### config.mk
export PLATFORM = asap7
export DESIGN_NAME = moving_average_win_flat
export DESIGN_NICKNAME = d
export VERILOG_FILES = /design/src/rtl/moving_average_win_if.sv /design/src/rtl/moving_average_win.sv /design/src/flat_wrapper.sv
export SDC_FILE = /design/constraint.sdc
export NUM_CORES = 1
export LEC_CHECK = 0
export ABC_CLOCK_PERIOD_IN_PS = 2870
export BUFFER_PORTS_ARGS = -buffer_cell BUFx4_ASAP7_75t_R
export CELL_PAD_IN_SITES_DETAIL_PLACEMENT = 2
export CELL_PAD_IN_SITES_GLOBAL_PLACEMENT = 2
export CORE_UTILIZATION = 46
export CORNER = BC
export CTS_CLUSTER_SIZE = 16
export DETAILED_ROUTE_END_ITERATION = 10
export PLACE_DENSITY = 0.86
export SLEW_MARGIN = 20
export SYNTH_ARGS = -nofsm -noshare
export SYNTH_HDL_FRONTEND = slang
export SYNTH_SLANG_ARGS = --single-unit
### constraint.sdc
# times in ps, capacitances in fF
create_clock -name clk -period 2870 [get_ports clk]
set_input_delay 287 -clock clk [delete_from_list [all_inputs] [get_ports clk]]
set_output_delay 287 -clock clk [all_outputs]
set_load 0.5 [all_outputs]
### src/rtl/moving_average_win_if.sv
// moving_average_win_if: sample-stream and averaged-output bundle for moving_average_win
interface moving_average_win_if #(
    parameter int DATA_W = 16,
    parameter int LOG2_MAX_N = 5,
    parameter int SEL_W = $clog2(LOG2_MAX_N + 1)
);
    logic                     enable;
    logic                     data_refresh;
    logic signed [DATA_W-1:0] din;
    logic [SEL_W-1:0]         win_sel;
    logic                     output_refresh_mode;
    logic                     clear;
    logic signed [DATA_W-1:0] dout;
    logic                     output_pulse;
    logic                     fill_done;
    modport master (
        output enable, data_refresh, din, win_sel, output_refresh_mode, clear,
        input  dout, output_pulse, fill_done
    );
    modport slave (
        input  enable, data_refresh, din, win_sel, output_refresh_mode, clear,
        output dout, output_pulse, fill_done
    );
endinterface

### src/rtl/moving_average_win.sv
// moving_average_win: boxcar average of signed samples over a runtime power-of-two window
// Define MAVG_ROUND_EN for round-half-up output; default is floor (arithmetic shift).
module moving_average_win #(
    parameter int DATA_W = 16,
    parameter int LOG2_MAX_N = 5,
    parameter int SEL_W = $clog2(LOG2_MAX_N + 1)
) (
    input logic clk,
    input logic rst,
    moving_average_win_if.slave bus
);
    localparam int SW = DATA_W + LOG2_MAX_N;
    localparam int CW = LOG2_MAX_N + 1;
    localparam int PW = LOG2_MAX_N;
    typedef enum logic [1:0] {IDLE, FILL, RUN} state_t;
    state_t state_q, state_d;
    logic signed [SW-1:0] sum_q, sum_d, sum_nx;
    logic [CW-1:0] cnt_q, cnt_d, cnt_nx, win;
    logic [PW-1:0] wp_q, wp_d, dec_q, dec_d, rd_ptr, win_m1;
    logic [SEL_W-1:0] n_q, n_d, sel_c;
    logic signed [DATA_W-1:0] dout_q, dout_d, avg;
    logic pulse_q, pulse_d, fill_q, fill_d, acc, flush, full, we;
    logic signed [DATA_W-1:0] ring_q [2**LOG2_MAX_N];
`ifdef MAVG_ROUND_EN
    localparam logic signed [SW:0] MAXP = (SW+1)'(2**(DATA_W-1) - 1);
    logic signed [SW:0] rnd, rsh;
`endif

    assign sel_c = (bus.win_sel > SEL_W'(LOG2_MAX_N)) ? SEL_W'(LOG2_MAX_N) : bus.win_sel;
    assign acc = bus.enable & bus.data_refresh & ~bus.clear;
    // a window change while filling or running discards history exactly like clear
    assign flush = bus.clear | ((state_q != IDLE) && (sel_c != n_q));

    always_comb begin
        n_d = (state_q == IDLE) ? sel_c : n_q;
        win = CW'(1) << n_d;
        win_m1 = PW'(win - CW'(1));
        rd_ptr = wp_q - PW'(win);
        sum_nx = ((state_q == IDLE) ? '0 : sum_q) + SW'(bus.din)
               - ((state_q == RUN) ? SW'(ring_q[rd_ptr]) : '0);
        cnt_nx = (state_q == IDLE) ? CW'(1) : cnt_q + CW'(1);
        full = (state_q == RUN) || (cnt_nx == win);
`ifdef MAVG_ROUND_EN
        rnd = {sum_nx[SW-1], sum_nx} + ((n_d == '0) ? '0 : ((SW+1)'(1) << (n_d - SEL_W'(1))));
        rsh = rnd >>> n_d;
        avg = (rsh > MAXP) ? DATA_W'(MAXP) : DATA_W'(rsh);
`else
        avg = DATA_W'(sum_nx >>> n_d);
`endif
        state_d = state_q;
        sum_d = sum_q;
        cnt_d = cnt_q;
        wp_d = wp_q;
        dec_d = dec_q;
        dout_d = dout_q;
        pulse_d = 1'b0;
        fill_d = fill_q;
        we = 1'b0;
        if (flush) begin
            state_d = IDLE;
            sum_d = '0;
            cnt_d = '0;
            dec_d = '0;
            fill_d = 1'b0;
        end else if (acc) begin
            we = 1'b1;
            wp_d = wp_q + PW'(1);
            sum_d = sum_nx;
            cnt_d = (state_q == RUN) ? cnt_q : cnt_nx;
            state_d = full ? RUN : FILL;
            fill_d = full;
            if (full) begin
                dout_d = avg;
                pulse_d = (state_q != RUN) || bus.output_refresh_mode || (dec_q == win_m1);
                dec_d = ((state_q != RUN) || (dec_q == win_m1)) ? '0 : dec_q + PW'(1);
            end
        end
    end

    always_ff @(posedge clk) begin
        if (rst) begin
            state_q <= IDLE;
            sum_q <= '0;
            cnt_q <= '0;
            wp_q <= '0;
            dec_q <= '0;
            n_q <= '0;
            dout_q <= '0;
            pulse_q <= 1'b0;
            fill_q <= 1'b0;
        end else begin
            state_q <= state_d;
            sum_q <= sum_d;
            cnt_q <= cnt_d;
            wp_q <= wp_d;
            dec_q <= dec_d;
            n_q <= n_d;
            dout_q <= dout_d;
            pulse_q <= pulse_d;
            fill_q <= fill_d;
        end
    end

    always_ff @(posedge clk) begin
        if (we && !rst) ring_q[wp_q] <= bus.din;
    end

    assign bus.dout = dout_q;
    assign bus.output_pulse = pulse_q;
    assign bus.fill_done = fill_q;
endmodule

### src/flat_wrapper.sv
// flat-port wrapper written by rule: the top's interface ports become plain ports
module moving_average_win_flat 
#(
    parameter int DATA_W = 16,
    parameter int LOG2_MAX_N = 5,
    parameter int SEL_W = $clog2(LOG2_MAX_N + 1)
)
  (clk, rst, bus_enable, bus_data_refresh, bus_din, bus_win_sel, bus_output_refresh_mode, bus_clear, bus_dout, bus_output_pulse, bus_fill_done);
  moving_average_win_if #(.DATA_W(DATA_W), .LOG2_MAX_N(LOG2_MAX_N), .SEL_W(SEL_W)) bus_i ();
  input logic clk;
  input logic rst;
  input wire logic [$bits(bus_i.enable)-1:0] bus_enable;
  input wire logic [$bits(bus_i.data_refresh)-1:0] bus_data_refresh;
  input wire logic [$bits(bus_i.din)-1:0] bus_din;
  input wire logic [$bits(bus_i.win_sel)-1:0] bus_win_sel;
  input wire logic [$bits(bus_i.output_refresh_mode)-1:0] bus_output_refresh_mode;
  input wire logic [$bits(bus_i.clear)-1:0] bus_clear;
  output wire logic [$bits(bus_i.dout)-1:0] bus_dout;
  output wire logic [$bits(bus_i.output_pulse)-1:0] bus_output_pulse;
  output wire logic [$bits(bus_i.fill_done)-1:0] bus_fill_done;
  assign bus_i.enable = bus_enable;
  assign bus_i.data_refresh = bus_data_refresh;
  assign bus_i.din = bus_din;
  assign bus_i.win_sel = bus_win_sel;
  assign bus_i.output_refresh_mode = bus_output_refresh_mode;
  assign bus_i.clear = bus_clear;
  assign bus_dout = bus_i.dout;
  assign bus_output_pulse = bus_i.output_pulse;
  assign bus_fill_done = bus_i.fill_done;
  moving_average_win #(.DATA_W(DATA_W), .LOG2_MAX_N(LOG2_MAX_N), .SEL_W(SEL_W)) u_core (.clk(clk), .rst(rst), .bus(bus_i));
endmodule
==> results.md, run 1 <==
- Status: finished clean
- First-pass GRT wire length: between 15000 and 20000 um
- Synth area leader: DFFHQNx1
- Total Power: 0.000686 W
- # IOs: 43
- Max incr delay on CP: 108 ps
- Logic gate share of total power: 19.0%
- CP Launch Point: bus_win_sel[2]
- # diodes: 0
- Grt M3 use: 28.1%
- # hold bufs at CTS: 0
- Starting Density: between 40 and 50%
- GRT busiest layer: M2
- H-tree levels: 2
- Synth Register Bits: 571
- Most common cell on crit path: OA211x2
- Die area: 0.00110 mm^2
- Post-CTS setup buffer count: 0
- CP delay by family, top: compound AO/OA/AOI/OAI gates
- Worst min path class: register to register
- Routed length per instance: 3.23 um
- Final nets: approximately 3400
- Final setup violation count: 0
- Most area-consuming cells after synthesis: DFFHQNx1 (37%), OA21x2 (9.7%), NAND2x1 (8.5%), AO21x1 (7.3%), AND3x1 (5.6%)
- Peak VDD IR: 0.706 mV
- CP endpoint kind: register
- Max frequency: between 0.8 and 0.9 GHz
- DR pass1 iterations: 4
- Post_cts resized: 0
- Asr flop ratio synth: 0%
- Ys flop type: DFFHQNx1
- Required @ worst endpoint: 2934 ps
- # rows: 115
- Largest net degree at the start of global routing: 142
- CP Class: input port to register
- PwrDens: around 1500 mW/mm^2
- Avg Vias per Cell: 8.76
- GRT M2 Usage: between 20 and 30%
- Worst setup endpoint: u_core.bus.dout[10]
- Crit-path slowest cell: NAND2x2
- M3 WL: 6170 um
- Mean area per synthesized cell: between 0.1 and 0.15 um^2
- Internal Power: ~0.0005 W
- Crit start category: input port
- WP depth: 31
- Via Count: between 30000 and 40000
- Count leader, synth: DFFHQNx1
- Post-Syn Nets: around 3600
- Die Span X: between 30 and 40 um
- Number of global-route vias before repair: 30700
- Tmin final: 1195 ps
- CTS tree: done
- P_sw: 0.000187 W
- Fin Clk Skew: 8.24 ps
- LEAKAGE: 325 nW
- Post-Syn Area: 448 um^2
- Worst r2r path cells: 30
- Clock Power Share: approximately a third
- Switching share of power: a little over a quarter
- M4 wire length: approximately 800 um
- Core ar.: 967 um^2
- Total track usage: about 13%
- Initial DRC count: 630
- Routed M2 length: approximately 4700 um
- R2R Setup Slk: 1770 ps
- R2R Path End: u_core.bus.dout[10]
- Most frequent cells after synthesis: DFFHQNx1 (571), NAND2x1 (435), OA21x2 (426)
- Relative slew slack: around an eighth
- Gp weighted congestion: between 0.5 and 0.6
- Post-DP HPWL: just over 7000 um
- Synth cell types: 44
- Setup TNS: 0 ps
- Max-Cap Viols: 0
- Max clock buf depth: 3
- Critical R2R Launch: u_core.state_q[0]
- Detailed Route WL: approximately 12000 um
- Post-synth top area share: 37.2%
- Detail Route Antenna Nets: 0
- Final Cycle Share: between 40% and 50%
- Fillers: roughly 6000
- Slew Viols, Final: 0
- Clock Tree Root: BUFx8
- GR Layer Usage M4: ~1.8%
- Synth-to-Final Area Change: 1.56%
- Clk Latency, worst-skew pair: 78 ps
- Grt total ovfl: 0
- Worst EP arrival: around 1300 ps
- Register share of total power: between 40 and 50%
- Port Buffer Count: 42
- Hold WS: ~43 ps
- Share of cells above drive strength 1: 30.7%
- Register area share after synthesis: 37.2%
- Bufs and invs on worst path: 6
- Total CTS buffers: 41
- CP Max Fanout: 77
- Synth warn: 1
- Post-route DRC: 0
- Chip height: 33.2 um
- Worst-path clk slew: 12 ps
- Worst Tran Pin Value: 279 ps
- Fin. Hold Viols: 0
- Synth Instances: 3568
- Clock sink total: 571
- RSZ-0062 raised after global routing: no
==> power by group through the flow <==
stage                     Clock [W]  Combinational, W  Sequential (W)
after CTS                  0.000244          0.000128        0.000314
after global routing       0.000252          0.000134        0.000314
after global placement            0          0.000126        0.000323
after detailed placement          0          0.000128        0.000324
final                      0.000242          0.000130        0.000314
after floorplan                   0          0.000111        0.000323
==> kinds of logic after synthesis <==
kind of cell | after synthesis | synth area share, %
AND/OR/NAND/NOR | 1394 | 27.5
AO/OA/AOI/OAI | 1076 | 25.3
XOR/XNOR | 57 | 2.04
adder cells (fa/ha/maj) | 43 | 1.60
buffers and inverters | 427 | 6.40
flip-flops | 571 | 37.2
==> state kept, by name, summed over array words and instances (netlist names) <==
signal,flops
u_core.dec_q,5
u_core.cnt_q,6
u_core.wp_q,5
u_core.state_q,1
u_core.bus.dout,16
u_core.bus.fill_done,1
u_core.ring_q,512
u_core.sum_q,21
u_core.bus.output_pulse,1
u_core.n_q,3
==> per-layer routing <==
layer	up-vias	part of all wire [%]
M7	-	0
M6	0	0
M5	0	1.4
M4	134	6.7
M3	1373	52
M2	18700	40
M1	11800	-
==> how the worst min path moves through the flow <==
stage                            start            endpoint  depth (start not counted)
global route        u_core.bus.dout[6]  u_core.bus.dout[6]                          2
global placement    u_core.bus.dout[6]  u_core.bus.dout[6]                          2
detailed placement  u_core.bus.dout[6]  u_core.bus.dout[6]                          2
finish              u_core.bus.dout[6]  u_core.bus.dout[6]                          2
floorplan           u_core.bus.dout[2]  u_core.bus.dout[2]                          1
CTS                 u_core.bus.dout[6]  u_core.bus.dout[6]                          2
==> cell type report <==
cell class	count	area, um^2	share of cell area, %
Inverter	98	4.36	0.958
Timing Repair Buffer	80	9.21	2.03
Multi-Input combinational cell	2570	253	55.6
Sequential cell	571	167	36.6
Tap cell	288	8.40	1.85
Clock inverter	1	0.379	0.0833
Clock buffer	43	13.2	2.90
==> through the flow <==
stage	util [%]	worst slack [ps]	instances	cell area (um^2)
after floorplan	-	1696	3568	448
after global placement	45.4	1636	3597	439
after detailed placement	45.4	1620	3597	439
after CTS	46.8	1700	3641	453
after global routing	47.0	1668	3651	455
final	47.0	1676	3651	455
==> cells in the final DEF, fill, tap and decap left out, types with 23 or more instances in the layout <==
master,netlist,final
AND2x2,182,182
AND3x1,287,287
AO21x1,373,373
BUFx16f,0,39
BUFx3,3,24
BUFx4,0,42
DFFHQNx1,571,571
INVx1,97,96
NAND2x1,435,434
NOR2x1,216,216
OA211x2,152,152
OA21x2,426,426
OAI21x1,29,29
OR2x2,29,29
OR3x1,203,202
XNOR2x2,33,33
XOR2x2,23,23
==> tightest hold or removal path, cell delays in order, from the launching register on <==
cell	delay, ps
DFFHQNx1	37
OR3x1	12
NAND2x1	5
No activity file was read; power rests on OpenSTA's default activity.
==> inputs of run 2 (changes only) <==
Settings changed: ABC_CLOCK_PERIOD_IN_PS 2870 to 1140, CORE_UTILIZATION 46 to 43, PLACE_DENSITY 0.86 to 0.81.
Clock period 2870 ps to 1140 ps, I/O delays scaled along.
==> results.md, run 2 (same netlist as run 1, synthesis figures left out) <==
- Max clock buf depth: 3 (unchanged)
- Synth-to-Final Area Change: 2.44%
- Most frequent cells in the layout: DFFHQNx1 (571), NAND2x1 (434), OA21x2 (426)
- First-pass GRT wire length: 18000 um (+1.7%)
- Fin area: 459 um^2 (+0.87%)
- CP endpoint kind: register
- CP Launch Point: u_core.state_q[0]
- # hold bufs at CTS: 0 (unchanged)
- Post-CTS setup buffer count: 0 (unchanged)
- Port Buffer Count: 42 (unchanged)
- Clock Tree Root: BUFx8
- CP Class: register to register
- # rows: 119 (+3.5%)
- Relative slew slack: 32.0% (+19 points)
- Via Count: 32100 (+0.43%)
- Top reg by flops: u_core.ring_q
- LEAKAGE: 332 nW (+2.1%)
- Peak VDD IR: 1.80 mV (+150%)
- Worst-path clk slew: 13 ps (about the same)
- DR pass1 iterations: 4 (unchanged)
- Critical R2R Launch: u_core.state_q[0]
- CP Max Fanout: 50 (-35%)
- # IOs: 43 (unchanged)
- Detailed Route WL: 12100 um (+2.7%)
- Worst Min Path Start: u_core.bus.dout[6]
- Reg area: 167 um^2 (unchanged)
- RSZ-0062 raised after global routing: no
- H-tree levels: 2 (unchanged)
- Post-route DRC: 0 (unchanged)
- Tmin final: 1025 ps
- Gp weighted congestion: 0.587 (+1.4%)
- Starting Density: 43.3% (-3.1 points)
- Clk Latency, worst-skew pair: 79 ps (about the same)
- Multi-input gate area: 253 um^2 (unchanged)
- Detail Route Antenna Nets: 0 (unchanged)
- # diodes: 0 (unchanged)
- Fin. Hold Viols: 0 (unchanged)
- Initial DRC count: 515 (-18%)
- Grt total ovfl: 0 (unchanged)
- Crit start category: register
- Final Cycle Share: 89.9%
- CTS tree: done
- Number of flip-flops under the largest register name: 512 (unchanged)
- Fin Clk Skew: 11.3 ps (+3.04 ps)
- Total track usage: 12.0% (-0.52 points)
- Total CTS buffers: 41 (unchanged)
- Worst EP arrival: 1095 ps (-163 ps)
- Post_cts resized: 0 (unchanged)
- Cell Area, Placed: 441 um^2 (+0.37%)
- Worst min path class: register to register
- Clock sink total: 571 (unchanged)
- Number of global-route vias before repair: 30700 (-0.072%)
- Worst Tran Pin Value: 218 ps (-61.1 ps)
- Largest net degree at the start of global routing: 136 (-4.2%)
- Max-Cap Viols: 0 (unchanged)
- Max frequency: 0.976 GHz
- Setup TNS: 0 ps (unchanged)
- Final setup violation count: 0 (unchanged)
- Die Span X: 34.3 um (+3.2%)
- Die area: 0.00117 mm^2 (+6.5%)
- Core ar.: 0.00104 mm^2 (+7.1%)
- Most common cell after layout, fill and taps aside: DFFHQNx1
- Slew Viols, Final: 0 (unchanged)
- PwrDens: 3770 mW/mm^2 (+150%)
- Fillers: 6239 (+3.2%)
- Final nets: 3431 (+0.67%)
- Avg Vias per Cell: 8.71 (-0.53%)
- Status: finished clean
- Post-DP HPWL: 7470 um (+5.4%)
- Routed length per instance: 3.28 um (+1.7%)
- Share of cells above drive strength 1: 31.2% (+0.51 points)
- Required @ worst endpoint: 1210 ps (-1724 ps)
- Chip height: 34.3 um (+3.2%)
run 2: cell count changes in the layout (fill, tap and decap cells not counted), sizes merged:
cell,previous run,this run
INV,98,99
BUF,123,148
CKINVDC,1,0
run 2: area by class of cell:
| class | count | share of cell area, % |
|---|---|---|
| Timing Repair Buffer | 103 | 2.81 |
| Inverter | 98 | 0.950 |
| Clock inverter | 1 | 0.0318 |
| Multi-Input combinational cell | 2570 | 55.1 |
| Tap cell | 298 | 1.89 |
| Sequential cell | 571 | 36.3 |
| Clock buffer | 45 | 2.92 |
run 2: through the flow:
| stage | worst slack (ps) | utilization, % | std cells | power (W) | hold slack [ps] |
|---|---|---|---|---|---|
| floorplan | 139 | - | 3568 | 0.00109 | 40.7 |
| global placement | 127 | 42.6 | 3618 | 0.00114 | 42.6 |
| detailed placement | 116 | 42.6 | 3618 | 0.00114 | 42.9 |
| CTS | 130 | 43.9 | 3664 | 0.00174 | 43.4 |
| global route | 89.6 | 44.3 | 3686 | 0.00177 | 44.5 |
| finish | 115 | 44.3 | 3686 | 0.00173 | 43.0 |
run 2: worst paths after layout:
check	to	slack, ps	cells past startpoint
max	u_core.bus.dout[10]	115	26
min reg2reg	u_core.bus.dout[6]	43	2
min	u_core.bus.dout[6]	43	2
max reg2reg	u_core.bus.dout[10]	115	26
run 2: where the power goes:
part	total, W	internal (W)	switching (W)
logic	0.000331	0.000147	0.000183
registers	0.000790	0.000778	0.0000112
clock network	0.000611	0.000333	0.000278
run 2: critical path: stages, from the launching register on:
cell and delay (ps):
DFFHQNx1 73, NAND2x2 56, NAND2x1 39, AND2x2 55, NAND2x1 30, FAx1 109, BUFx6f 42, OR3x1 36
OA211x2 26, OR3x1 25, OAI21x1 10, OA211x2 26, INVx1 9, FAx1 145, NAND2x1 36, AOI221x1 16
OR3x1 23, AND2x2 17, OA211x2 27, OA31x2 20, MAJx2 21, MAJx2 20, XNOR2x2 23, AO221x1 23
AO211x2 20, OA211x2 21, AO211x2 21
run 2: routing by layer:
| metal | wire length [um] | vias up | track usage (%) |
|---|---|---|---|
| M4 | 782 | 112 | 1.54 |
| M6 | 0 | 0 | 0 |
| M7 | 0 | - | 0 |
| M2 | 4920 | 18900 | 28.4 |
| M5 | 175 | 0 | 1.40 |
| M3 | 6230 | 1317 | 26.4 |
| M1 | - | 11800 | - |
==> inputs of run 3 (changes only) <==
Settings changed: ABC_AREA set to 1, GPL_TIMING_DRIVEN set to 0, SKIP_LAST_GASP set to 1.
==> results.md, run 3 <==
- Status: finished clean
- Share of cells above drive strength 1: 30.8% (-0.39 points)
- Clock Tree Root: BUFx8
- # rows: 116 (-2.5%)
- Placed insts: 3713 (+2.6%)
- Avg Vias per Cell: 8.61 (-1.2%)
- Most common cell on crit path: AO21x1
- Worst Hold End: u_core.sum_q[15]
- Asr flop ratio synth: 0% (unchanged)
- Worst EP arrival: 1025 ps (-70 ps)
- Clock Power Share: 33.3% (-2.0 points)
- Number of flip-flops under the largest register name: 512 (unchanged)
- Max frequency: 1.04 GHz (+6.8%)
- Routed M2 length: 5340 um (+8.5%)
- Post-Syn Area: 427 um^2 (-4.7%)
- Critical R2R Launch: u_core.bus.fill_done
- M3 WL: 7070 um (+14%)
- CP endpoint kind: register
- Most common cell after layout, fill and taps aside: AO21x1
- Fillers: 6147 (-1.5%)
- CTS tree: done
- Register area share after synthesis: 39.0% (+1.8 points)
- H-tree levels: 2 (unchanged)
- Synth-to-Final Area Change: 5.98%
- Port Buffer Count: 39 (-7.1%)
- Post-Syn Nets: 3429 (-5.1%)
- Starting Density: 43.4% (+0.11 points)
- Final setup violation count: 0 (unchanged)
- Gp weighted congestion: 0.640 (+9.0%)
- First-pass GRT wire length: 19800 um (+10%)
- Register share of total power: 43.1% (-2.5 points)
- Max incr delay on CP: 66 ps (-79 ps)
- Internal Power: 0.00128 W (+1.5%)
- Die Span X: 33.5 um (-2.3%)
- P_sw: 0.000531 W (+12%)
- # IOs: 43 (unchanged)
- RSZ-0062 raised after global routing: no
- Synth warn: 1 (unchanged)
- Chip height: 33.5 um (-2.3%)
- Total CTS buffers: 41 (unchanged)
- Die area: 0.00112 mm^2 (-4.5%)
- Hold Path Stages: 1 (-1)
- Synth area leader: DFFHQNx1
- Crit-path slowest cell: FAx1
- Mean area per synthesized cell: 0.126 um^2 (+0.47%)
- Routed length per instance: 3.75 um (+14%)
- Synth Register Bits: 571 (unchanged)
- Setup TNS: 0 ps (unchanged)
- Post-route insts no fill: 3758 (+2.0%)
- Number of global-route vias before repair: 30000 (-2.3%)
- Relative slew slack: 57.3% (+25 points)
- Top reg by flops: u_core.ring_q
- Clock sink total: 571 (unchanged)
- PwrDens: 4000 mW/mm^2 (+6.0%)
- Worst r2r path cells: 38 (+46%)
- Crit start category: register
- DR pass1 iterations: 4 (unchanged)
- Post-synth top area share: 39.0% (+1.8 points)
- Hold WS: 44.7 ps (+1.70 ps)
- Worst Tran Pin Value: 137 ps (-81.0 ps)
- Post-DP HPWL: 10600 um (+41%)
- Switching share of power: 29.3% (+2.0 points)
- Post-CTS setup buffer count: 0 (unchanged)
- Max clock buf depth: 3 (unchanged)
- Fin. Hold Viols: 0 (unchanged)
- Largest net degree at the start of global routing: 17 (-88%)
- Worst min path class: register to register
- Most area-consuming cells after synthesis: DFFHQNx1 (39%), AO21x1 (13%), NAND2x1 (13%), OA21x2 (12%), BUFx2 (4.7%)
- Logic gate share of total power: 23.5% (+4.4 points)
- M4 wire length: 1360 um (+73%)
- R2R Path End: u_core.bus.dout[14]
- Grt total ovfl: 0 (unchanged)
- Slew Viols, Final: 0 (unchanged)
- Fin Clk Skew: 10.2 ps (-1.06 ps)
- # hold bufs at CTS: 0 (unchanged)
- CP Max Fanout: 10 (-80%)
- R2R Setup Slk: 180 ps (+65 ps)
- Ys flop type: DFFHQNx1
- # diodes: 0 (unchanged)
- Most frequent cells in the layout: AO21x1 (643), NAND2x1 (613), DFFHQNx1 (571)
- Required @ worst endpoint: 1205 ps (-5 ps)
- Count leader, synth: AO21x1
- Max-Cap Viols: 0 (unchanged)
- Total track usage: 14.8% (+2.8 points)
- Detail Route Antenna Nets: 0 (unchanged)
- Peak VDD IR: 1.40 mV (-22%)
- Post-route DRC: 0 (unchanged)
- Worst Min Path Start: u_core.sum_q[15]
- Core ar.: 984 um^2 (-5.0%)
- Post_cts resized: 0 (unchanged)
- Via Count: 32400 (+0.78%)
- Final Cycle Share: 84.2% (-5.7 points)
- Final nets: 3511 (+2.3%)
- Clk Latency, worst-skew pair: 79 ps (about the same)
- CP Class: register to register
- LEAKAGE: 305 nW (-8.0%)
- Synth Instances: 3383 (-5.2%)
- Tmin final: 960 ps (-64.8 ps)
- Most frequent cells after synthesis: AO21x1 (643), NAND2x1 (613), DFFHQNx1 (571)
- Synth cell types: 41 (-6.8%)
- Initial DRC count: 461 (-10%)
- Detailed Route WL: 14100 um (+16%)
- Worst-path clk slew: 13 ps (about the same)
## run 3: per-stage QoR
| stage | utilization [%] | instance area, um^2 | total power [W] | worst slack (ps) |
|---|---|---|---|---|
| 6_report | 46.0 | 452 | 0.00181 | 180 |
| 5_1_grt | 46.0 | 452 | 0.00184 | 149 |
| 4_1_cts | 46.0 | 452 | 0.00180 | 191 |
| 3_5_place_dp | 44.6 | 439 | 0.00122 | 121 |
| 3_3_place_gp | 44.6 | 439 | 0.00122 | 128 |
| 2_1_floorplan | - | 427 | 0.00114 | 247 |
## run 3: layout make-up
class,count,area (um^2),area share (%)
plain buffers,287,21.4,4.74
clock buffers,43,12.8,2.82
clock inverters,2,0.292,0.0645
inverters,121,5.37,1.19
multi-input cells,2404,234,51.6
flip-flops and latches,571,167,36.8
well taps,291,8.49,1.88
repair buffers,39,3.98,0.880
## run 3: how the worst max path moves through the flow
stage	start	to	slack, ps	cells past startpoint
final	u_core.bus.fill_done	u_core.bus.dout[14]	180	38
after global routing	u_core.bus.fill_done	u_core.bus.dout[11]	149	38
after CTS	u_core.state_q[0]	u_core.bus.dout[14]	191	37
after detailed placement	bus_win_sel[2]	u_core.bus.dout[10]	121	37
after global placement	bus_win_sel[2]	u_core.bus.dout[10]	128	37
after floorplan	bus_win_sel[2]	u_core.bus.dout[10]	247	37
## run 3: cell families after synthesis
group                    synth area share (%)
AO/OA/AOI/OAI                            31.9
AND/OR/NAND/NOR                          19.6
flip-flops                               39.0
buffers and inverters                    6.28
XOR/XNOR                                 2.12
adder cells (fa/ha/maj)                  1.07
## run 3: worst max-delay path, delay by kind of cell (launching register included)
kind	cells	cell delay, ps
AND/OR/NAND/NOR	13	253
adder cells (fa/ha/maj)	3	137
flip-flops	1	54
buffers and inverters	8	214
AO/OA/AOI/OAI	13	231
XOR/XNOR	1	25
## run 3: power groups by stage
stage	Sequential (W)	Combinational, W	Clock [W]
floorplan	0.000804	0.000335	0
global placement	0.000805	0.000414	0
detailed placement	0.000805	0.000419	0
CTS	0.000781	0.000420	0.000604
global route	0.000780	0.000436	0.000627
finish	0.000780	0.000426	0.000603
## run 3: per-layer routing
layer  track usage (%)  share of wire [%]  up-vias
M1                   -                  -    11400
M2                33.9                 38    19000
M3                31.6                 50     1768
M4                3.46                9.6      203
M5                2.32                2.0        8
M6             0.00550              0.043        4
M7               0.183               0.14        -
